This design was run with modified .lib files in place of the original ASAP7 PDK's. Gate delays, capacitances and power were changed (see the excerpt below), so these are not the results of the original ASAP7. The PDK's .lef, .gds and wire RC files are unchanged.

===== config.mk =====
export PLATFORM = asap7
export DESIGN_NAME = sample_depacketizer
export DESIGN_NICKNAME = d
export VERILOG_FILES = /design/src/rtl/sample_depacketizer.sv
export SDC_FILE = /design/constraint.sdc
export NUM_CORES = 1
export LEC_CHECK = 0
export BUFFER_PORTS_ARGS = -buffer_cell BUFx2_ASAP7_75t_R
export CAP_MARGIN = 10
export CORE_ASPECT_RATIO = 1.4
export CORE_MARGIN = 0.75
export CORE_UTILIZATION = 50
export CORNER = TC
export DETAILED_ROUTE_END_ITERATION = 7
export GPL_ROUTABILITY_DRIVEN = 1
export GPL_TIMING_DRIVEN = 0
export PLACE_DENSITY = 0.71
export SYNTH_ARGS = -nofsm -noshare
export SYNTH_HDL_FRONTEND = slang
export SYNTH_SLANG_ARGS = --single-unit
export TC_NLDM_LIB_FILES = /design/modified/asap7sc7p5t_AO_RVT_TT_nldm_211120.lib /design/modified/asap7sc7p5t_INVBUF_RVT_TT_nldm_220122.lib /design/modified/asap7sc7p5t_OA_RVT_TT_nldm_211120.lib /design/modified/asap7sc7p5t_SIMPLE_RVT_TT_nldm_211120.lib /design/modified/asap7sc7p5t_SEQ_RVT_TT_nldm_220123.lib

===== constraint.sdc =====
# times in ps, capacitances in fF
create_clock -name clk -period 840 [get_ports clk]
set_input_delay 168 -clock clk [delete_from_list [all_inputs] [get_ports clk]]
set_output_delay 168 -clock clk [all_outputs]
set_load 10 [all_outputs]

===== src/rtl/sample_depacketizer.sv =====
// ============================================================================
// sample_depacketizer
// Rebuilds multi-channel samples from a tagged 28-bit link word stream
// (IDLE / SYNC / HEADER / DATA) and publishes them atomically on completion.
// Revision: 1.0
// ============================================================================
`default_nettype none

module sample_depacketizer #(
    parameter int CHANNEL   = 16,
    parameter int DATA_BITS = 16
) (
    input  logic                           clk,
    input  logic                           rst_n,
    input  logic [27:0]                    rx_data,
    output logic [DATA_BITS*CHANNEL-1:0]   data_out,
    output logic                           sample_valid,
    output logic                           begin_of_sample,
    output logic                           running,
    output logic                           proto_error,
    output logic [31:0]                    sample_count
);

    localparam logic [3:0] TAG_IDLE   = 4'd0;
    localparam logic [3:0] TAG_SYNC   = 4'd1;
    localparam logic [3:0] TAG_HEADER = 4'd2;
    localparam logic [3:0] TAG_DATA   = 4'd3;

    typedef enum logic [1:0] {
        S_HUNT     = 2'd0,
        S_WAIT_HDR = 2'd1,
        S_DATA     = 2'd2
    } state_t;

    state_t                         state, state_next;
    logic [DATA_BITS*CHANNEL-1:0]   shadow;
    logic [DATA_BITS*CHANNEL-1:0]   shadow_wr;
    logic [CHANNEL-1:0]             pending;
    logic [CHANNEL-1:0]             pending_clr;
    logic [3:0]                     low_idx;

    logic [3:0]                     tag;
    logic [3:0]                     idx;
    logic [CHANNEL-1:0]             hdr_bits;
    logic [DATA_BITS-1:0]           value;

    logic                           do_sync;
    logic                           do_err;
    logic                           do_hdr;
    logic                           do_write;
    logic                           do_complete;
    logic                           unused_rx;

    assign tag       = rx_data[27:24];
    assign idx       = rx_data[19:16];
    assign hdr_bits  = rx_data[CHANNEL-1:0];
    assign value     = rx_data[DATA_BITS-1:0];
    assign running   = (state != S_HUNT);
    // Many link-word bits are don't-care depending on tag and parameters.
    assign unused_rx = ^rx_data;

    // Lowest still-pending channel: the only index a DATA word may carry.
    always_comb begin
        low_idx = '0;
        for (int i = CHANNEL - 1; i >= 0; i--) begin
            if (pending[i]) begin
                low_idx = 4'(i);
            end
        end
    end

    // Candidate shadow/pending contents if the current DATA word is accepted.
    always_comb begin
        pending_clr = pending;
        shadow_wr   = shadow;
        for (int k = 0; k < CHANNEL; k++) begin
            if (4'(k) == low_idx) begin
                pending_clr[k]                     = 1'b0;
                shadow_wr[k*DATA_BITS +: DATA_BITS] = value;
            end
        end
    end

    // State register.
    always_ff @(posedge clk or negedge rst_n) begin
        if (!rst_n) begin
            state <= S_HUNT;
        end else begin
            state <= state_next;
        end
    end

    // Tag decode and next-state selection; SYNC overrides every state.
    always_comb begin
        state_next  = state;
        do_sync     = 1'b0;
        do_err      = 1'b0;
        do_hdr      = 1'b0;
        do_write    = 1'b0;
        do_complete = 1'b0;
        if (tag == TAG_SYNC) begin
            do_sync    = 1'b1;
            state_next = S_WAIT_HDR;
        end else if (tag != TAG_IDLE) begin
            case (state)
                S_WAIT_HDR: begin
                    if (tag == TAG_HEADER) begin
                        if (hdr_bits == '0) begin
                            do_complete = 1'b1;
                        end else begin
                            do_hdr     = 1'b1;
                            state_next = S_DATA;
                        end
                    end else begin
                        do_err = 1'b1;
                    end
                end
                S_DATA: begin
                    if (tag == TAG_DATA && idx == low_idx) begin
                        do_write = 1'b1;
                        if (pending_clr == '0) begin
                            do_complete = 1'b1;
                            state_next  = S_WAIT_HDR;
                        end
                    end else begin
                        do_err = 1'b1;
                    end
                end
                default: ;  // HUNT waits silently for SYNC
            endcase
            if (do_err) begin
                state_next = S_HUNT;
            end
        end
    end

    // Sample datapath and one-cycle status pulses.
    always_ff @(posedge clk or negedge rst_n) begin
        if (!rst_n) begin
            data_out        <= '0;
            shadow          <= '0;
            pending         <= '0;
            sample_count    <= '0;
            sample_valid    <= 1'b0;
            begin_of_sample <= 1'b0;
            proto_error     <= 1'b0;
        end else begin
            sample_valid    <= do_complete;
            begin_of_sample <= do_sync;
            proto_error     <= do_err | (do_sync && state == S_DATA);
            if (do_sync) begin
                shadow       <= '0;
                data_out     <= '0;
                pending      <= '0;
                sample_count <= '0;
            end else if (do_err) begin
                // Drop the partial packet; committed data stays untouched.
                shadow  <= data_out;
                pending <= '0;
            end else begin
                if (do_hdr) begin
                    pending <= hdr_bits;
                end
                if (do_write) begin
                    shadow  <= shadow_wr;
                    pending <= pending_clr;
                end
                if (do_complete) begin
                    data_out     <= do_write ? shadow_wr : shadow;
                    sample_count <= sample_count + 32'd1;
                end
            end
        end
    end

endmodule

`default_nettype wire


===== asap7_excerpts/config.mk =====
# From asap7/config.mk (excerpt)
# A value set with ?= is a default, which the design's own settings replace.
export DONT_USE_CELLS          = *x1p*_ASAP7* *xp*_ASAP7*
export DONT_USE_CELLS          += SDF* ICG*
export MIN_ROUTING_LAYER       ?= M2
export MIN_CLK_ROUTING_LAYER   ?= M4
export MAX_ROUTING_LAYER       ?= M7

===== asap7_excerpts/tech.lef =====
# From asap7/lef/asap7_tech_1x_201209.lef (excerpt)
LAYER M2
  TYPE ROUTING ;
  DIRECTION HORIZONTAL ;
  WIDTH 0.018 ;
  PITCH 0.045 0.036 ;
END M2
LAYER M3
  TYPE ROUTING ;
  DIRECTION VERTICAL ;
  PITCH 0.036 ;
  WIDTH 0.018 ;
END M3
LAYER M4
  TYPE ROUTING ;
  DIRECTION HORIZONTAL ;
  PITCH 0.048 ;
  WIDTH 0.024 ;
END M4
LAYER M5
  TYPE ROUTING ;
  DIRECTION VERTICAL ;
  PITCH 0.048 ;
  WIDTH 0.024 ;
END M5
LAYER M6
  TYPE ROUTING ;
  DIRECTION HORIZONTAL ;
  PITCH 0.064 ;
  WIDTH 0.032 ;
END M6
LAYER M7
  TYPE ROUTING ;
  DIRECTION VERTICAL ;
  PITCH 0.064 ;
  WIDTH 0.032 ;
  TYPE ROUTING ;
  DIRECTION VERTICAL ;
END M7
# From asap7/lef/asap7sc7p5t_28_R_1x_220121a.lef (excerpt)
SITE asap7sc7p5t
  CLASS CORE ;
  SIZE 0.054 BY 0.270 ;
END asap7sc7p5t

===== asap7_excerpts/setRC.tcl =====
# From asap7/setRC.tcl (excerpt)
# kohm/um and fF/um, for estimates until the routed wires are extracted.
set_layer_rc -layer M2 -resistance 4.62311E-02 -capacitance 1.84542E-01
set_layer_rc -layer M3 -resistance 3.63251E-02 -capacitance 1.53955E-01
set_layer_rc -layer M4 -resistance 2.03083E-02 -capacitance 1.89434E-01
set_layer_rc -layer M5 -resistance 1.93005E-02 -capacitance 1.71593E-01
set_layer_rc -layer M6 -resistance 1.18619E-02 -capacitance 1.76146E-01
set_layer_rc -layer M7 -resistance 1.25311E-02 -capacitance 1.47030E-01
set_wire_rc -signal -resistance 3.23151E-02 -capacitance 1.73323E-01
set_wire_rc -clock -resistance 5.13971E-02 -capacitance 1.44549E-01

===== asap7_excerpts/modified/cells.lib =====
/* Modified .lib (not the original ASAP7 values) */
/* An excerpt, not the whole library; the values are the modified ones that the flow read. Cells:
   for some kinds of gate, the type with the most total area after synthesis of the first run. Some
   cells of the worst setup path after layout of the first run are included. Delay tables are given
   for some arcs of that path, cut to the rows and columns near its slews and loads. Where several
   tables fit an arc's edges, the slowest sets its delay; tables that set no delay on this path are
   left out. Further tables are examples, with their first few index points only. Units and nominal
   conditions, the same in each file, are given once. Everything else is left out. */
/* /design/modified/asap7sc7p5t_AO_RVT_TT_nldm_211120.lib (modified) */
library (asap7sc7p5t_AO_RVT_TT_nldm_211120) {
  delay_model : table_lookup;
  capacitive_load_unit (1,ff);
  leakage_power_unit : "1pW";
  time_unit : "1ps";
  voltage_unit : "1V";
  input_threshold_pct_fall : 50;
  input_threshold_pct_rise : 50;
  nom_voltage : 0.7;
  output_threshold_pct_fall : 50;
  output_threshold_pct_rise : 50;
  slew_lower_threshold_pct_fall : 10;
  slew_lower_threshold_pct_rise : 10;
  slew_upper_threshold_pct_fall : 90;
  slew_upper_threshold_pct_rise : 90;
  lu_table_template (delay_template_7x7_x1) {
    variable_1 : input_net_transition;
    variable_2 : total_output_net_capacitance;
  }
  cell (AO32x1_ASAP7_75t_R) {
    area : 0.11664;
    leakage_power () {
      value : 76.1267;
    }
    pin (Y) {
      direction : output;
      function : "(A1 * A2 * A3) + (B1 * B2)";
    }
    pin (A1) {
      direction : input;
      capacitance : 0.447135;
    }
    pin (A2) {
      direction : input;
      capacitance : 0.371016;
    }
    pin (A3) {
      direction : input;
      capacitance : 0.414141;
    }
    pin (B1) {
      direction : input;
      capacitance : 0.394315;
    }
    pin (B2) {
      direction : input;
      capacitance : 0.357008;
    }
  }
  cell (AOI211x1_ASAP7_75t_R) {
    area : 0.17496;
    pin (Y) {
      direction : output;
      function : "(!A1 * !B * !C) + (!A2 * !B * !C)";
      timing () {
        related_pin : "C";
        timing_sense : negative_unate;
        timing_type : combinational;
        when : "(!A1 * A2 * !B)";
        cell_rise (delay_template_7x7_x1) {
          index_1 ("10, 20, 40");
          index_2 ("2.88, 5.76, 11.52, 23.04");
          values ( \
            "33.0852, 54.1602, 96.1279, 179.929", \
            "36.6146, 57.7721, 99.8002, 183.639", \
            "44.5775, 65.6688, 107.414, 191.119" \
          );
        }
      }
    }
    pin (A1) {
      direction : input;
      capacitance : 0.731003;
    }
    pin (A2) {
      direction : input;
      capacitance : 0.805502;
    }
    pin (B) {
      direction : input;
      capacitance : 0.783798;
    }
    pin (C) {
      direction : input;
      capacitance : 0.858129;
    }
  }
}
/* /design/modified/asap7sc7p5t_INVBUF_RVT_TT_nldm_220122.lib (modified) */
library (asap7sc7p5t_INVBUF_RVT_TT_nldm_211120) {
  lu_table_template (delay_template_7x7_x1) {
    variable_1 : input_net_transition;
    variable_2 : total_output_net_capacitance;
  }
  power_lut_template (power_template_7x7_x1) {
    variable_1 : input_transition_time;
    variable_2 : total_output_net_capacitance;
  }
  cell (BUFx2_ASAP7_75t_R) {
    area : 0.0729;
    leakage_power () {
      value : 73.67;
    }
    pin (Y) {
      direction : output;
      function : "A";
      timing () {
        related_pin : "A";
        timing_sense : positive_unate;
        timing_type : combinational;
        cell_rise (delay_template_7x7_x1) {
          index_1 ("20, 40");
          index_2 ("1.44, 2.88, 5.76");
          values ( \
            "27.9817, 32.1489, 39.7342", \
            "34.8127, 39.1104, 46.7749" \
          );
        }
      }
      internal_power () {
        related_pin : "A";
        rise_power (power_template_7x7_x1) {
          index_1 ("5, 10");
          index_2 ("1.44, 2.88, 5.76");
          values ( \
            "0.187696, 0.196672, 0.204778", \
            "0.18376, 0.191991, 0.201169" \
          );
        }
      }
    }
    pin (A) {
      direction : input;
      capacitance : 0.609078;
    }
  }
  cell (INVx1_ASAP7_75t_R) {
    area : 0.04374;
    leakage_power () {
      value : 24.0446;
    }
    pin (Y) {
      direction : output;
      function : "!A";
      timing () {
        related_pin : "A";
        timing_sense : negative_unate;
        timing_type : combinational;
        cell_rise (delay_template_7x7_x1) {
          index_1 ("5, 10, 20");
          index_2 ("0.72, 1.44");
          values ( \
            "6.21643, 8.85712", \
            "7.82942, 10.4543", \
            "10.4339, 13.7417" \
          );
        }
      }
    }
    pin (A) {
      direction : input;
      capacitance : 0.632327;
    }
  }
}
/* /design/modified/asap7sc7p5t_OA_RVT_TT_nldm_211120.lib (modified) */
library (asap7sc7p5t_OA_RVT_TT_nldm_211120) {
  lu_table_template (delay_template_7x7_x1) {
    variable_1 : input_net_transition;
    variable_2 : total_output_net_capacitance;
  }
  power_lut_template (power_template_7x7_x1) {
    variable_1 : input_transition_time;
    variable_2 : total_output_net_capacitance;
  }
  cell (OA211x2_ASAP7_75t_R) {
    area : 0.11664;
    pin (Y) {
      direction : output;
      function : "(A1 * B * C) + (A2 * B * C)";
      timing () {
        related_pin : "C";
        timing_sense : positive_unate;
        timing_type : combinational;
        when : "(A1 * A2 * B)";
        cell_fall (delay_template_7x7_x1) {
          index_1 ("80, 160");
          index_2 ("1.44, 2.88");
          values ( \
            "100.623, 107.114", \
            "135.803, 143.02" \
          );
        }
      }
    }
    pin (A1) {
      direction : input;
      capacitance : 0.492973;
    }
    pin (A2) {
      direction : input;
      capacitance : 0.522077;
    }
    pin (B) {
      direction : input;
      capacitance : 0.39775;
    }
    pin (C) {
      direction : input;
      capacitance : 0.408499;
    }
  }
  cell (OA21x2_ASAP7_75t_R) {
    area : 0.10206;
    leakage_power () {
      value : 106.693;
    }
    pin (Y) {
      direction : output;
      function : "(A1 * B) + (A2 * B)";
      internal_power () {
        related_pin : "B";
        when : "(!A1 * A2)";
        rise_power (power_template_7x7_x1) {
          index_1 ("5, 10, 20");
          index_2 ("1.44, 2.88, 5.76");
          values ( \
            "0.223122, 0.233904, 0.244843", \
            "0.218365, 0.228822, 0.240041", \
            "0.212989, 0.217831, 0.230016" \
          );
        }
      }
    }
    pin (A1) {
      direction : input;
      capacitance : 0.560231;
    }
    pin (A2) {
      direction : input;
      capacitance : 0.59074;
    }
    pin (B) {
      direction : input;
      capacitance : 0.578381;
    }
  }
}
/* /design/modified/asap7sc7p5t_SIMPLE_RVT_TT_nldm_211120.lib (modified) */
library (asap7sc7p5t_SIMPLE_RVT_TT_nldm_211120) {
  lu_table_template (delay_template_7x7_x1) {
    variable_1 : input_net_transition;
    variable_2 : total_output_net_capacitance;
  }
  cell (AND2x2_ASAP7_75t_R) {
    area : 0.08748;
    leakage_power () {
      value : 79.3866;
    }
    pin (Y) {
      direction : output;
      function : "(A * B)";
      timing () {
        related_pin : "A";
        timing_sense : positive_unate;
        timing_type : combinational;
        cell_rise (delay_template_7x7_x1) {
          index_1 ("5, 10, 20");
          index_2 ("1.44, 2.88");
          values ( \
            "16.4821, 19.5214", \
            "17.5095, 20.5397", \
            "19.4677, 22.4926" \
          );
        }
      }
    }
    pin (A) {
      direction : input;
      capacitance : 0.546158;
    }
    pin (B) {
      direction : input;
      capacitance : 0.594744;
    }
  }
  cell (NAND2x1_ASAP7_75t_R) {
    area : 0.08748;
    leakage_power () {
      value : 42.8807;
    }
    pin (Y) {
      direction : output;
      function : "(!A) + (!B)";
      timing () {
        related_pin : "A";
        timing_sense : negative_unate;
        timing_type : combinational;
        cell_rise (delay_template_7x7_x1) {
          index_1 ("5, 10");
          index_2 ("0.72, 1.44, 2.88");
          values ( \
            "9.44316, 12.1406, 17.4017", \
            "11.0042, 13.7901, 19.0337" \
          );
        }
      }
    }
    pin (A) {
      direction : input;
      capacitance : 1.03969;
    }
    pin (B) {
      direction : input;
      capacitance : 1.03985;
    }
  }
  cell (NOR2x1_ASAP7_75t_R) {
    area : 0.08748;
    leakage_power () {
      value : 43.4933;
    }
    pin (Y) {
      direction : output;
      function : "(!A * !B)";
      timing () {
        related_pin : "A";
        timing_sense : negative_unate;
        timing_type : combinational;
        cell_rise (delay_template_7x7_x1) {
          index_1 ("5, 10");
          index_2 ("0.72, 1.44");
          values ( \
            "12.06, 15.7057", \
            "14.0138, 17.6883" \
          );
        }
      }
    }
    pin (A) {
      direction : input;
      capacitance : 0.831129;
    }
    pin (B) {
      direction : input;
      capacitance : 0.844259;
    }
  }
  cell (OR2x2_ASAP7_75t_R) {
    area : 0.08748;
    leakage_power () {
      value : 126.156;
    }
    pin (Y) {
      direction : output;
      function : "(A) + (B)";
    }
    pin (A) {
      direction : input;
      capacitance : 0.450978;
    }
    pin (B) {
      direction : input;
      capacitance : 0.46348;
    }
  }
  cell (OR3x1_ASAP7_75t_R) {
    area : 0.08748;
    pin (Y) {
      direction : output;
      function : "(A) + (B) + (C)";
      timing () {
        related_pin : "A";
        timing_sense : positive_unate;
        timing_type : combinational;
        cell_fall (delay_template_7x7_x1) {
          index_1 ("20, 40");
          index_2 ("1.44, 2.88");
          values ( \
            "45.2103, 53.2531", \
            "52.7628, 60.8925" \
          );
        }
      }
    }
    pin (A) {
      direction : input;
      capacitance : 0.526443;
    }
    pin (B) {
      direction : input;
      capacitance : 0.492225;
    }
    pin (C) {
      direction : input;
      capacitance : 0.49248;
    }
  }
  cell (TIEHIx1_ASAP7_75t_R) {
    area : 0.04374;
    leakage_power () {
      value : 0.47349;
    }
    pin (H) {
      direction : output;
      function : "1";
    }
  }
  cell (XNOR2x2_ASAP7_75t_R) {
    area : 0.16038;
    leakage_power () {
      value : 196.326;
    }
    pin (Y) {
      direction : output;
      function : "(A * B) + (!A * !B)";
      timing () {
        related_pin : "B";
        timing_sense : negative_unate;
        timing_type : combinational;
        when : "!A";
        cell_fall (delay_template_7x7_x1) {
          index_1 ("80, 160, 320");
          index_2 ("1.44, 2.88");
          values ( \
            "67.3855, 72.4808", \
            "78.5386, 83.6529", \
            "93.7743, 98.8426" \
          );
        }
      }
    }
    pin (A) {
      direction : input;
      capacitance : 1.06992;
    }
    pin (B) {
      direction : input;
      capacitance : 1.03438;
    }
  }
}
/* /design/modified/asap7sc7p5t_SEQ_RVT_TT_nldm_220123.lib (modified) */
library (asap7sc7p5t_SEQ_RVT_TT_nldm_220123) {
  lu_table_template (delay_template_7x7) {
    variable_1 : input_net_transition;
    variable_2 : total_output_net_capacitance;
  }
  power_lut_template (passive_power_template_7x1) {
    variable_1 : input_transition_time;
  }
  cell (DFFASRHQNx1_ASAP7_75t_R) {
    area : 0.37908;
    leakage_power () {
      value : 155.82;
    }
    pin (QN) {
      direction : output;
      function : "IQN";
      timing () {
        related_pin : "CLK";
        timing_sense : non_unate;
        timing_type : rising_edge;
        cell_fall (delay_template_7x7) {
          index_1 ("20, 40, 80");
          index_2 ("2.88, 5.76, 11.52");
          values ( \
            "93.275, 110.602, 138.493", \
            "100.586, 117.918, 145.829", \
            "111.191, 128.528, 156.443" \
          );
        }
      }
    }
    pin (CLK) {
      direction : input;
      capacitance : 0.55085;
      internal_power () {
        when : "(!D * !RESETN * !SETN * !QN)";
        rise_power (passive_power_template_7x1) {
          index_1 ("5, 10");
          values ( \
            "0.357799, 0.353905" \
          );
        }
      }
    }
    pin (D) {
      direction : input;
      capacitance : 0.668398;
    }
    pin (RESETN) {
      direction : input;
      capacitance : 0.88035;
    }
    pin (SETN) {
      direction : input;
      capacitance : 1.28455;
    }
    ff (IQN,IQNN) {
      clear : "!SETN";
      clocked_on : "CLK";
      next_state : "!D";
      preset : "!RESETN";
    }
  }
}

(results with the modified .lib)
### Word-level counts from Yosys, hierarchy flattened

Index checks and enable logic that the tools add are counted.

| word-level totals | value |
|---|---|
| register bits after elaboration | 565 |
| output and inout bits | 292 |

| operators by class | value |
|---|---|
| add/sub/neg operators | 1 |
| equality and inequality tests | 26 |
| muxes and demuxes | 93 |
| bitwise logic cells | 1 |
| reduce and logical (&&, ||, !) cells | 13 |

Operators with widths:

| cell | number |
|---|---|
| two-way mux 256 bit | 6 |
| two-way mux 16 bit | 20 |
| two-way mux 32 bit | 3 |
| two-way mux 4 bit | 16 |
| two-way mux 1 bit | 38 |
| adder 32 x 1 -> 32 bit, second input constant | 1 |
| == test 4 bit, first input constant | 8 |
| zero test 16 bit | 2 |
| == test 3 x 4 -> 1 bit, first input constant | 4 |
| inequality test 4 bit, second input constant | 4 |
| two-way mux 2 bit | 7 |
| nonzero test 4 bit | 3 |
| == test 2 x 4 -> 1 bit, first input constant | 2 |
| == test 4 x 2 -> 1 bit, second input constant | 2 |
| AND reduction 6 bit | 1 |
| nonzero test 2 bit | 3 |
| == test 1 x 4 -> 1 bit, first input constant | 1 |
| == test 4 x 1 -> 1 bit, second input constant | 1 |
| == test 4 bit | 1 |
| zero test 4 bit | 1 |
| case mux 1 bit (2 select lines) | 2 |
| case mux 2 bit (2 select lines) | 1 |
| == test 2 x 1 -> 1 bit, second input constant | 1 |
| == test 2 bit, second input constant | 1 |
| 4 further kinds | 5 |

### Depth between registers and ports, before layout

Gate-level depths: netlist of the first run.

| depth | value |
|---|---|
| depth in word-level cells | 27 |
| mapped depth | 16 |
| mapped depth without buffers | 10 |

### Least setup slack after synthesis of the first run

OpenSTA, ideal clock, no wires.

| timing | value |
|---|---|
| path kind | flip-flop to flip-flop |
| start point | register pending[1] |
| end point | register data_out[10] |
| arrival time | 636.5 ps |
| data required time | 815.7 ps |
| setup slack | 179.2 ps |
| stages on the path, launching flop included | 13 |
| path buffers | 3 |
| cells stage by stage | DFFASRHQNx1 OA211x2 AOI211x1 XNOR2x2 OR3x1 OR3x1 OR4x1 AND2x4 INVx4 BUFx6f BUFx4f AO32x1 BUFx3 |

| between the ends | value |
|---|---|
| cells in the longest elaborated chain, start to end | 12 |

Ends and longest elaborated chain:

| item | line | text |
|---|---|---|
| from (decl) | 38 | `logic [CHANNEL-1:0] pending;` |
| from (signal assigned) | 162 | `pending <= hdr_bits;` |
| from (signal assigned) | 166 | `pending <= pending_clr;` |
| two-way mux 4 bit (2 in series) | 66 | `if (pending[i]) begin` |
| == test 1 x 4 -> 1 bit, or another cell as far along | 77 | `if (4'(k) == low_idx) begin` |
| two-way mux 1 bit or logical AND 1 bit (tied branches) | 77, 119 |  |
| zero test 16 bit or two-way mux 1 bit (tied branches) | 121, 119 |  |
| two-way mux 1 bit, or another cell as far along | 121 | `if (pending_clr == '0) begin` |
| two-way mux 1 bit, on equally long branches | 119, 104 |  |
| case mux 1 bit (2 select lines) or two-way mux 1 bit (tied branches) | 105, 101 |  |
| two-way mux 1 bit or two-way mux 256 bit (tied branches) | n/a |  |
| two-way mux 1 bit or two-way mux 256 bit (tied branches) | 101, 168 |  |
| nonzero test 2 bit (no source line), or another cell as far along | n/a |  |
| AND reduction 2 bit (no source line) or two-way mux 256 bit (tied branches) | n/a |  |
| to (signal assigned) | 169 | `data_out <= do_write ? shadow_wr : shadow;` |
| to (decl) | 16 | `output logic [DATA_BITS*CHANNEL-1:0] data_out,` |

Several ways; a longest one is shown, not always the timed one. The select of a mux whose other input is x is not followed.
A chain may end at the register's enable or synchronous reset.

### Final worst setup path of the first run

| timing | value |
|---|---|
| start point | register pending[1] |
| end point | register data_out[241] |

The elaborated chain is that of the path after synthesis.

### The excerpt's cells in the synthesized netlist of the first run

Cells by type:

| cell type | number | area (sq um) |
|---|---|---|
| DFFASRHQNx1 | 565 | 214.180 |
| BUFx2 | 446 | 32.513 |
| OA21x2 | 299 | 30.516 |
| AO32x1 | 250 | 29.160 |
| AND2x2 | 304 | 26.594 |
| INVx1 | 363 | 15.878 |
| NAND2x1 | 165 | 14.434 |
| OR2x2 | 138 | 12.072 |
| OR3x1 | 117 | 10.235 |
| OA211x2 | 65 | 7.582 |
| AOI211x1 | 11 | 1.925 |
| NOR2x1 | 15 | 1.312 |
| XNOR2x2 | 3 | 0.481 |
| TIEHIx1 | 1 | 0.044 |
| other types (29) | 656 | 66.733 |
| all cells | 3398 | 463.659 |

### Cell delays on the worst setup path of the routed design of the first run

With extracted wires. A load is pins plus wire; the timer also models wire resistance, so a delay can differ from the table's value at that load.

| launch | value |
|---|---|
| path kind | flip-flop to flip-flop |
| clock arrival at the launching flip-flop | 145.3 ps |

Arcs:

| cell type | timing arc | edges | wire delay to the input (ps) | input slew (ps) | output load (fF) | cell delay (ps) |
|---|---|---|---|---|---|---|
| DFFASRHQNx1 | CLK -> QN | rise -> fall | 0.0 | 27.2 | 6.88 | 118.2 |
| OA211x2 | C -> Y | fall -> fall | 0.9 | 85.0 | 1.91 | 104.9 |
| AOI211x1 | C -> Y | fall -> rise | 0.2 | 29.6 | 7.07 | 70.5 |
| XNOR2x2 | B -> Y | rise -> fall | 1.6 | 129.1 | 1.79 | 75.4 |
| OR3x1 | A -> Y | fall -> fall | 0.1 | 22.0 | 2.37 | 51.1 |
| OR3x1 | B -> Y | fall -> fall | 0.2 | 32.4 | 3.48 | 61.6 |
| BUFx3 | A -> Y | fall -> fall | 0.7 | 42.8 | 11.99 | 51.5 |
| BUFx3 | A -> Y | fall -> fall | 1.4 | 43.5 | 13.19 | 53.6 |
| BUFx3 | A -> Y | fall -> fall | 2.5 | 47.2 | 16.22 | 56.5 |
| OAI21x1 | A1 -> Y | fall -> rise | 8.4 | 62.6 | 1.33 | 42.3 |
| AO32x1 | A1 -> Y | rise -> rise | 0.1 | 48.0 | 0.95 | 43.3 |
| BUFx2 | A -> Y | rise -> rise | 0.1 | 20.0 | 0.72 | 25.9 |

| at the end point | value |
|---|---|
| arrival time | 916.5 ps |
| data required time | 953.2 ps |
| setup slack | 36.7 ps |

(results with the modified .lib)
==> impl_metrics.toml, run 1 <==
[critical_path]
path_cells = "OA211x2 -> AOI211x1 -> XNOR2x2 -> OR3x1 -> OR3x1 -> BUFx3 -> BUFx3 -> BUFx3 -> OAI21x1 -> AO32x1 -> BUFx2"
r2r-end = "data_out[241]"
worst_ep_required_time_ps = 953
endpoint_kind = "flip-flop"
cp_num_buf_inv = 4
worst_setup_path_start_kind = "flip-flop"
cpPeakStageDelay_ps = 118
arrival_ps = 916
r2r_slack_ps = 37
rr_worst_depth = 11
path_class = "flip-flop to flip-flop"
critPathMaxFanout = 10
startpoint = "pending[1]"
r2r_start = "pending[1]"
critPathSlowestCell = "DFFASRHQNx1"
crit_family = "compound AO/OA/AOI/OAI gates"
crit_top_cell = "BUFx3"

[power]
finalPower_mw = 1.73
leakage_nw = 275
peakVddDrop_mv = 1.55
power.density_mw_per_mm2 = 3220

[place]
place_inst = 4622
io_buffers = 317
gp_congestion = 0.631
hpwl_um = 9450

[floorplanning]
dieArea_mm2 = 0.00102
die_x_um = 27.2
core_area_um2 = 923
num_rows = 133
floorplan.die.height_um = 37.5
initial_utilization_pct = 50.2
ios = 322

[global_routing]
m3_usage_pct = 32.4
grt_usage_pct = 15.2
grt_busiest_layer = "M2"
grt_use_m4_pct = 4.13
grt_first_pass_wirelength_um = 19100
overflow = 0
grtUsagem2_pct = 34.6
grt_max_degree = 72
grt_pass1_vias = 31400

[route]
initialDrtViolationCount = 1049
routed_via_density = 7.79
m2_length_um = 4330
drc_errors = 0
vias = 36400
wl_m4_um = 1720
drtPass1Iterations = 4
ant_nets = 0
wl_m3_um = 6760
avgRoutedWirePerCell_um = 2.84
totalWireLength_um = 13200

[cts]
cts_tree = "done"
cts-root-buf = "BUFx8"
clkTransAtPathRegs_ps = 27
clk_latency_ps = 148
numCtsBuffers = 29
cts_resized = 0
post-cts-setup-buffers = 0
cts_sinks = 565
cts_buffer_depth = 3
cts_max_level = 1
postCtsHoldBufs = 0

[finish]
drive_above_1_share_pct = 39.9
antenna_cells = 0
syn_to_final_growth_pct = 15.9
final_common_cell = "BUFx2"
mostFrequentLayoutCells = "BUFx2 (768), DFFASRHQNx1 (565), TIEHIx1 (565)"
nNetsFinal = 4350
fill_cells = 5199
finalNonFillerCells = 4671

[sta]
fin_worst_skew_ps = 20.8
setup_viol = 0
max_freq_ghz = 1.24
hold_violations = 0
finalCritPeriodShare_pct = 95.6
min_period_ps = 803
tightest_slew_ps = 208
slew_headroom_pct = 34.9
final_max_slew_viol_count = 0
grt_setup_unrepaired = "false"

[logic_synthesis]
syn_avg_cell_area_um2 = 0.136
synthFlopType = "DFFASRHQNx1"
synthCells = 3398
synth-seq-area-share_pct = 46.2
yosys_warnings = 1
netlist_area_um2 = 464
ys_types = 43
ys_ff_latch = 565
async_flop_share_pct = 100

[hold_path]
hold_class = "input port to asynchronous set/reset pin"

[run_status]
status = "finished clean"

[flow_run]
drv_cap = 0
==> cell usage after synthesis (3+ instances only) <==
master         n  area (um2)
OR4x1         49        5.00
AND2x2       304        26.6
NAND3x1        4       0.642
OR3x1        117        10.2
AND4x1        11        1.12
INVx1        363        15.9
AOI211x1      11        1.92
BUFx2        446        32.5
OAI22x1        8        1.17
NOR2x1        15        1.31
AOI21x1       11        1.28
OR2x2        138        12.1
DFFASRHQNx1  565         214
XNOR2x2        3       0.481
AO221x1        6       0.875
OR5x1         10        1.17
OAI21x1      100        11.7
AO22x1        21        2.76
OA211x2       65        7.58
NAND2x1      165        14.4
BUFx4f         9        1.05
BUFx3         62        5.42
AND5x1         7       0.816
AND3x1       218        19.1
AO21x1       105        9.19
OA21x2       299        30.5
AO32x1       250        29.2
BUFx6f        16        2.33
==> power by group <==
group | switching, mW | total [mW] | internal (mW)
Sequential | 0.00885 | 0.606 | 0.597
Clock | 0.322 | 0.619 | 0.298
Combinational | 0.344 | 0.506 | 0.162
Total | 0.674 | 1.73 | 1.06
==> kinds of logic (layout without fill, tap and decap cells) <==
family | after synthesis | in the layout | synth area share, %
other | 1 | 565 | 0.00943
XOR/XNOR | 4 | 4 | 0.138
AO/OA/AOI/OAI | 884 | 884 | 21.1
AND/OR/NAND/NOR | 1045 | 1045 | 20.2
buffers and inverters | 899 | 1275 | 12.4
flip-flops | 565 | 565 | 46.2
==> per-layer routing <==
metal	vias to the layer above	share of wire, %
M3	3054	51
M1	12600	-
M4	308	13
M6	0	0
M7	-	0
M2	20400	33
M5	2	3.3
==> state kept, by name, summed over array words and instances, names as in the netlist <==
signal and cells:
pending 16, state 2, sample_count 32, shadow 256
begin_of_sample 1, sample_valid 1, data_out 256, proto_error 1
==> per-stage QoR <==
stage | util [%] | TNS, ps | setup slack (ps) | cell area, um2 | hold WS, ps
floorplan | - | 0 | 179 | 488 | 82.1
global placement | 56.5 | -469408 | -885 | 521 | 86.0
detailed placement | 56.9 | 0 | 71.9 | 526 | 88.1
CTS | 58.2 | 0 | 57.2 | 537 | 2.09
global route | 58.2 | 0 | 32.8 | 537 | 4.89
finish | 58.2 | 0 | 36.7 | 537 | 10.9
==> how the worst max path moves through the flow <==
stage / end / slack, ps / cells after the start
after global placement: shadow[138] / -885 / 1
after detailed placement: data_out[241] / 72 / 11
after floorplan: data_out[10] / 179 / 12
after CTS: data_out[241] / 57 / 11
after global routing: data_out[241] / 33 / 11
final: data_out[241] / 37 / 11
==> final cells by class <==
class / instances / area [um2] / share of cell area [%]
well taps: 333 / 9.71 / 1.81
inverters: 365 / 16.0 / 2.98
tie cells: 565 / 24.7 / 4.60
flip-flops and latches: 565 / 214 / 39.9
clock inverters: 8 / 1.05 / 0.195
multi-input cells: 1933 / 192 / 35.7
plain buffers: 534 / 41.6 / 7.74
clock buffers: 41 / 10.6 / 1.98
repair buffers: 327 / 27.6 / 5.13
==> worst reg2reg max path, delay by kind of cell, from the launching register on <==
kind	cells	stage delay [ps]
simple gates	2	113
compound gates	4	271
xor+xnor	1	77
flops	1	118
buf+inv	4	192
Note: power is estimated with default switching activity, not from simulation.
==> run 2, diff against run 1 <==
--- a/config.mk
+++ b/config.mk
@@ -11,6 +11,7 @@
 export CORE_MARGIN = 0.75
 export CORE_UTILIZATION = 50
 export CORNER = TC
+export CTS_BUF_LIST = BUFx8_ASAP7_75t_R
 export DETAILED_ROUTE_END_ITERATION = 7
 export GPL_ROUTABILITY_DRIVEN = 1
 export GPL_TIMING_DRIVEN = 0
(results with the modified .lib)
==> impl_metrics.toml, run 2 (synthesis gave the netlist of run 1 again) <==
[run_status]
status = "finished clean"

[route]
totalWireLength_um = 13400
drc_errors = 0
ant_nets = 0
vias = 36700
avgRoutedWirePerCell_um = 2.83
drtPass1Iterations = 6
routed_via_density = 7.76
initialDrtViolationCount = 989

[power]
peakVddDrop_mv = 1.35
power.density_mw_per_mm2 = 3260
finalPower_mw = 1.76
leakage_nw = 275

[global_routing]
grt_pass1_vias = 31900
grt_first_pass_wirelength_um = 19300
grt_usage_pct = 15.5
grt_max_degree = 72
overflow = 0

[critical_path]
path_class = "flip-flop to flip-flop"
worst_ep_required_time_ps = 936
endpoint_kind = "flip-flop"
startpoint = "pending[0]"
r2r_slack_ps = 45
critPathMaxFanout = 10
r2r-end = "data_out[241]"
r2r_start = "pending[0]"
worst_setup_path_start_kind = "flip-flop"
rr_worst_depth = 11
arrival_ps = 891

[finish]
finalNonFillerCells = 4732
reg_top3 = "data_out x256, shadow x256, sample_count x32"
antenna_cells = 0
fill_cells = 5230
postLayoutCellArea_um2 = 540
final_common_cell = "BUFx2"
nNetsFinal = 4388
fin_util_pct = 58.5
mostFrequentLayoutCells = "BUFx2 (762), DFFASRHQNx1 (565), TIEHIx1 (565)"
syn_to_final_growth_pct = 16.5
drive_above_1_share_pct = 40.3

[cts]
numCtsBuffers = 67
post-cts-setup-buffers = 0
clk_latency_ps = 123
cts-root-buf = "BUFx8"
cts_max_level = 3
cts_resized = 0
cts_sinks = 565
clkTransAtPathRegs_ps = 21
cts_tree = "done"
postCtsHoldBufs = 0
cts_buffer_depth = 3

[sta]
min_period_ps = 795
hold_violations = 0
max_freq_ghz = 1.26
setup_viol = 0
grt_setup_unrepaired = "false"
finalCritPeriodShare_pct = 94.6
final_max_slew_viol_count = 0
fin_worst_skew_ps = 9.16
tightest_slew_ps = 208
slew_headroom_pct = 35.0

[floorplanning]
dieArea_mm2 = 0.00102
initial_utilization_pct = 50.2
core_area_um2 = 923
num_rows = 133
die_x_um = 27.2
floorplan.die.height_um = 37.5
ios = 322

[place]
gp_congestion = 0.631
place_area_um2 = 526
place_inst = 4622
hpwl_um = 9450
io_buffers = 317

[hold_path]
hold_class = "input port to asynchronous set/reset pin"

[flow_run]
drv_cap = 0
## run 2: cell count changes in the layout (fill, tap and decap cells not counted)
cell          before  now
BUFx16f           26    0
INVx4              3    2
CKINVDCx8          1    0
CKINVDCx5p33       0    1
INVx2              1   16
INVx1            363  382
INVx13             1    0
BUFx4f            13    9
BUFx2            768  762
INVx6              1    0
BUFx24            12   10
INVx3              3    5
BUFx8              4   70
## run 2: worst max-delay path: stages (launching register included)
cell and delay [ps]:
DFFASRHQNx1 118, OA211x2 104, AOI211x1 70, XNOR2x2 75, OR3x1 51, OR3x1 62
BUFx3 52, BUFx3 54, BUFx3 56, OAI21x1 42, AO32x1 44, BUFx2 26
## run 2: final cells by class
cell class | count | area (um2) | area share (%)
sequential | 565 | 214 | 39.7
multi-input combinational | 1933 | 192 | 35.5
buffer | 534 | 41.6 | 7.70
timing repair buffer | 327 | 27.6 | 5.11
tie | 565 | 24.7 | 4.58
inverter | 365 | 16.0 | 2.97
clock buffer | 69 | 12.1 | 2.23
tap | 333 | 9.71 | 1.80
clock inverter | 41 | 2.48 | 0.459
## run 2: stage by stage
step	TNS (ps)	setup WS, ps	hold slack, ps
3_3_place_gp	-469408	-885	86.0
3_5_place_dp	0	71.9	88.1
4_1_cts	0	61.5	25.3
5_1_grt	0	40.1	24.6
6_report	0	45.4	35.4
2_1_floorplan	0	179	82.1
## run 2: report_power, final
group	internal [mW]	total, mW	switching, mW
sequential	0.598	0.607	0.00888
clock	0.319	0.649	0.330
combinational	0.162	0.506	0.344
## run 2: how the worst max path moves through the flow
stage / to / slack, ps / depth (start not counted)
after floorplan: data_out[10] / 179 / 12
after global placement: shadow[138] / -885 / 1
after detailed placement: data_out[241] / 72 / 11
after CTS: data_out[241] / 61 / 11
after global routing: data_out[241] / 40 / 11
final: data_out[241] / 45 / 11
## run 2: layer usage
metal | wire [um] | vias up | track usage (%)
M7 | 3 | - | 0
M6 | 0 | 2 | 0
M5 | 490 | 4 | 4.18
M4 | 1790 | 409 | 4.51
M3 | 6770 | 3177 | 32.5
M2 | 4310 | 20400 | 34.7
M1 | - | 12700 | -
==> run 3, diff against run 2 <==
--- a/config.mk
+++ b/config.mk
@@ -7,15 +7,17 @@
 export LEC_CHECK = 0
 export BUFFER_PORTS_ARGS = -buffer_cell BUFx2_ASAP7_75t_R
 export CAP_MARGIN = 10
+export CELL_PAD_IN_SITES_DETAIL_PLACEMENT = 2
+export CELL_PAD_IN_SITES_GLOBAL_PLACEMENT = 2
 export CORE_ASPECT_RATIO = 1.4
 export CORE_MARGIN = 0.75
-export CORE_UTILIZATION = 50
+export CORE_UTILIZATION = 42
 export CORNER = TC
 export CTS_BUF_LIST = BUFx8_ASAP7_75t_R
 export DETAILED_ROUTE_END_ITERATION = 7
 export GPL_ROUTABILITY_DRIVEN = 1
 export GPL_TIMING_DRIVEN = 0
-export PLACE_DENSITY = 0.71
+export PLACE_DENSITY = 0.85
 export SYNTH_ARGS = -nofsm -noshare
 export SYNTH_HDL_FRONTEND = slang
 export SYNTH_SLANG_ARGS = --single-unit
(results with the modified .lib)
==> impl_metrics.toml, run 3 (synthesis gave the netlist of run 1 again) <==
[sta]
grt_setup_unrepaired = "false"
min_period_ps = 798
fin_tns_setup_ps = 0
tightest_slew_ps = 182
final_max_slew_viol_count = 0
max_freq_ghz = 1.25
finalCritPeriodShare_pct = 95.0
worst_hold_slack_ps = 41.5
hold_violations = 0
slew_headroom_pct = 43.2
fin_worst_skew_ps = 10.3
setup_viol = 0

[finish]
seqCellArea_um2 = 214
fill_cells = 7601
syn_to_final_growth_pct = 16.8
mostFrequentLayoutCells = "BUFx2 (762), DFFASRHQNx1 (565), TIEHIx1 (565)"
final_common_cell = "BUFx2"
fin_util_pct = 49.4
nNetsFinal = 4390
drive_above_1_share_pct = 40.4
multiInputGateArea_um2 = 192
reg_top3 = "data_out x256, shadow x256, sample_count x32"
antenna_cells = 0

[floorplanning]
ios = 322
num_rows = 145
core_area_mm2 = 0.00110
floorplan.die.height_um = 40.8
initial_utilization_pct = 42.3
dieArea_mm2 = 0.00121
die_x_um = 29.6

[cts]
cts_buffer_depth = 3
cts_resized = 0
clkTransAtPathRegs_ps = 22
post-cts-setup-buffers = 0
postCtsHoldBufs = 0
numCtsBuffers = 69
clk_latency_ps = 129
cts-root-buf = "BUFx8"
cts_tree = "done"
cts_sinks = 565
cts_max_level = 3

[power]
peakVddDrop_mv = 1.38
power.density_mw_per_mm2 = 3320
leakage_nw = 276

[critical_path]
cpPeakStageDelay_ps = 114
path_class = "flip-flop to flip-flop"
r2r_start = "pending[1]"
worst_setup_path_start_kind = "flip-flop"
arrival_ps = 898
critPathMaxFanout = 10
startpoint = "pending[1]"
critPathSlowestCell = "DFFASRHQNx1"
path_cells = "OA211x2 -> AOI211x1 -> XNOR2x2 -> OR3x1 -> OR3x1 -> BUFx3 -> BUFx3 -> BUFx3 -> OAI21x1 -> AO32x1 -> BUFx2"
worst_ep_required_time_ps = 940
endpoint_kind = "flip-flop"
crit_top_cell = "BUFx3"

[global_routing]
grt_max_degree = 64
overflow = 0
grt_pass1_vias = 34400
grt_usage_pct = 14.9
grt_first_pass_wirelength_um = 21700

[route]
routed_via_density = 7.78
avgRoutedWirePerCell_um = 3.18
ant_nets = 0
vias = 37100
initialDrtViolationCount = 1044
drc_errors = 0
totalWireLength_um = 15100
drtPass1Iterations = 6

[place]
hpwl_um = 10800
gp_congestion = 0.593
io_buffers = 317

[hold_path]
hold_class = "input port to asynchronous set/reset pin"

[flow_run]
drv_cap = 0

[run_status]
status = "finished clean"
## run 3: critical path: cells and delay by family, from the launching register on
kind,cells,cell delay (ps)
xor+xnor,1,77
flops,1,114
simple gates,2,109
buf+inv,4,185
compound gates,4,271
## run 3: layout make-up
| cell class | instances | area share (%) |
|---|---|---|
| Buffer | 534 | 7.68 |
| Clock buffer | 73 | 2.36 |
| Clock inverter | 43 | 0.441 |
| Inverter | 365 | 2.96 |
| Multi-Input combinational cell | 1933 | 35.4 |
| Sequential cell | 565 | 39.5 |
| Tap cell | 363 | 1.95 |
| Tie cell | 565 | 4.56 |
| Timing Repair Buffer | 327 | 5.09 |
## run 3: worst paths after layout
path                                      end  slack, ps  cells past startpoint
worst max-delay path            data_out[240]         42                     11
worst min-delay path            data_out[138]         42                      1
worst max register to register  data_out[240]         42                     11
worst min register to register  data_out[151]         88                      1
max in group asynchronous       data_out[221]        496                      4
min in group clk                data_out[151]         88                      1
## run 3: per-layer routing
metal  up-vias  track usage (%)  routed length, um
M4         262             4.78               1780
M6           0                0                  0
M3        2442             31.9               7760
M1       12700                -                  -
M2       21700             33.4               5300
M7           -                0                  0
M5           0             2.50                306
## run 3: per-stage QoR
step / std cells / total power [mW] / instance area [um2] / worst slack [ps]
after floorplan: 3962 / 1.00 / 488 / 179
after global placement: 4642 / 1.12 / 522 / -910
after detailed placement: 4652 / 1.13 / 526 / 61.8
after CTS: 4768 / 1.79 / 542 / 57.6
after global routing: 4768 / 1.85 / 542 / 32.5
final: 4768 / 1.80 / 542 / 41.7
## run 3: where the power goes
| group | leakage, nW | internal (mW) | switching, mW |
|---|---|---|---|
| Combinational | 222 | 0.162 | 0.355 |
| Sequential | 42.9 | 0.599 | 0.00892 |
| Clock | 10.3 | 0.336 | 0.339 |
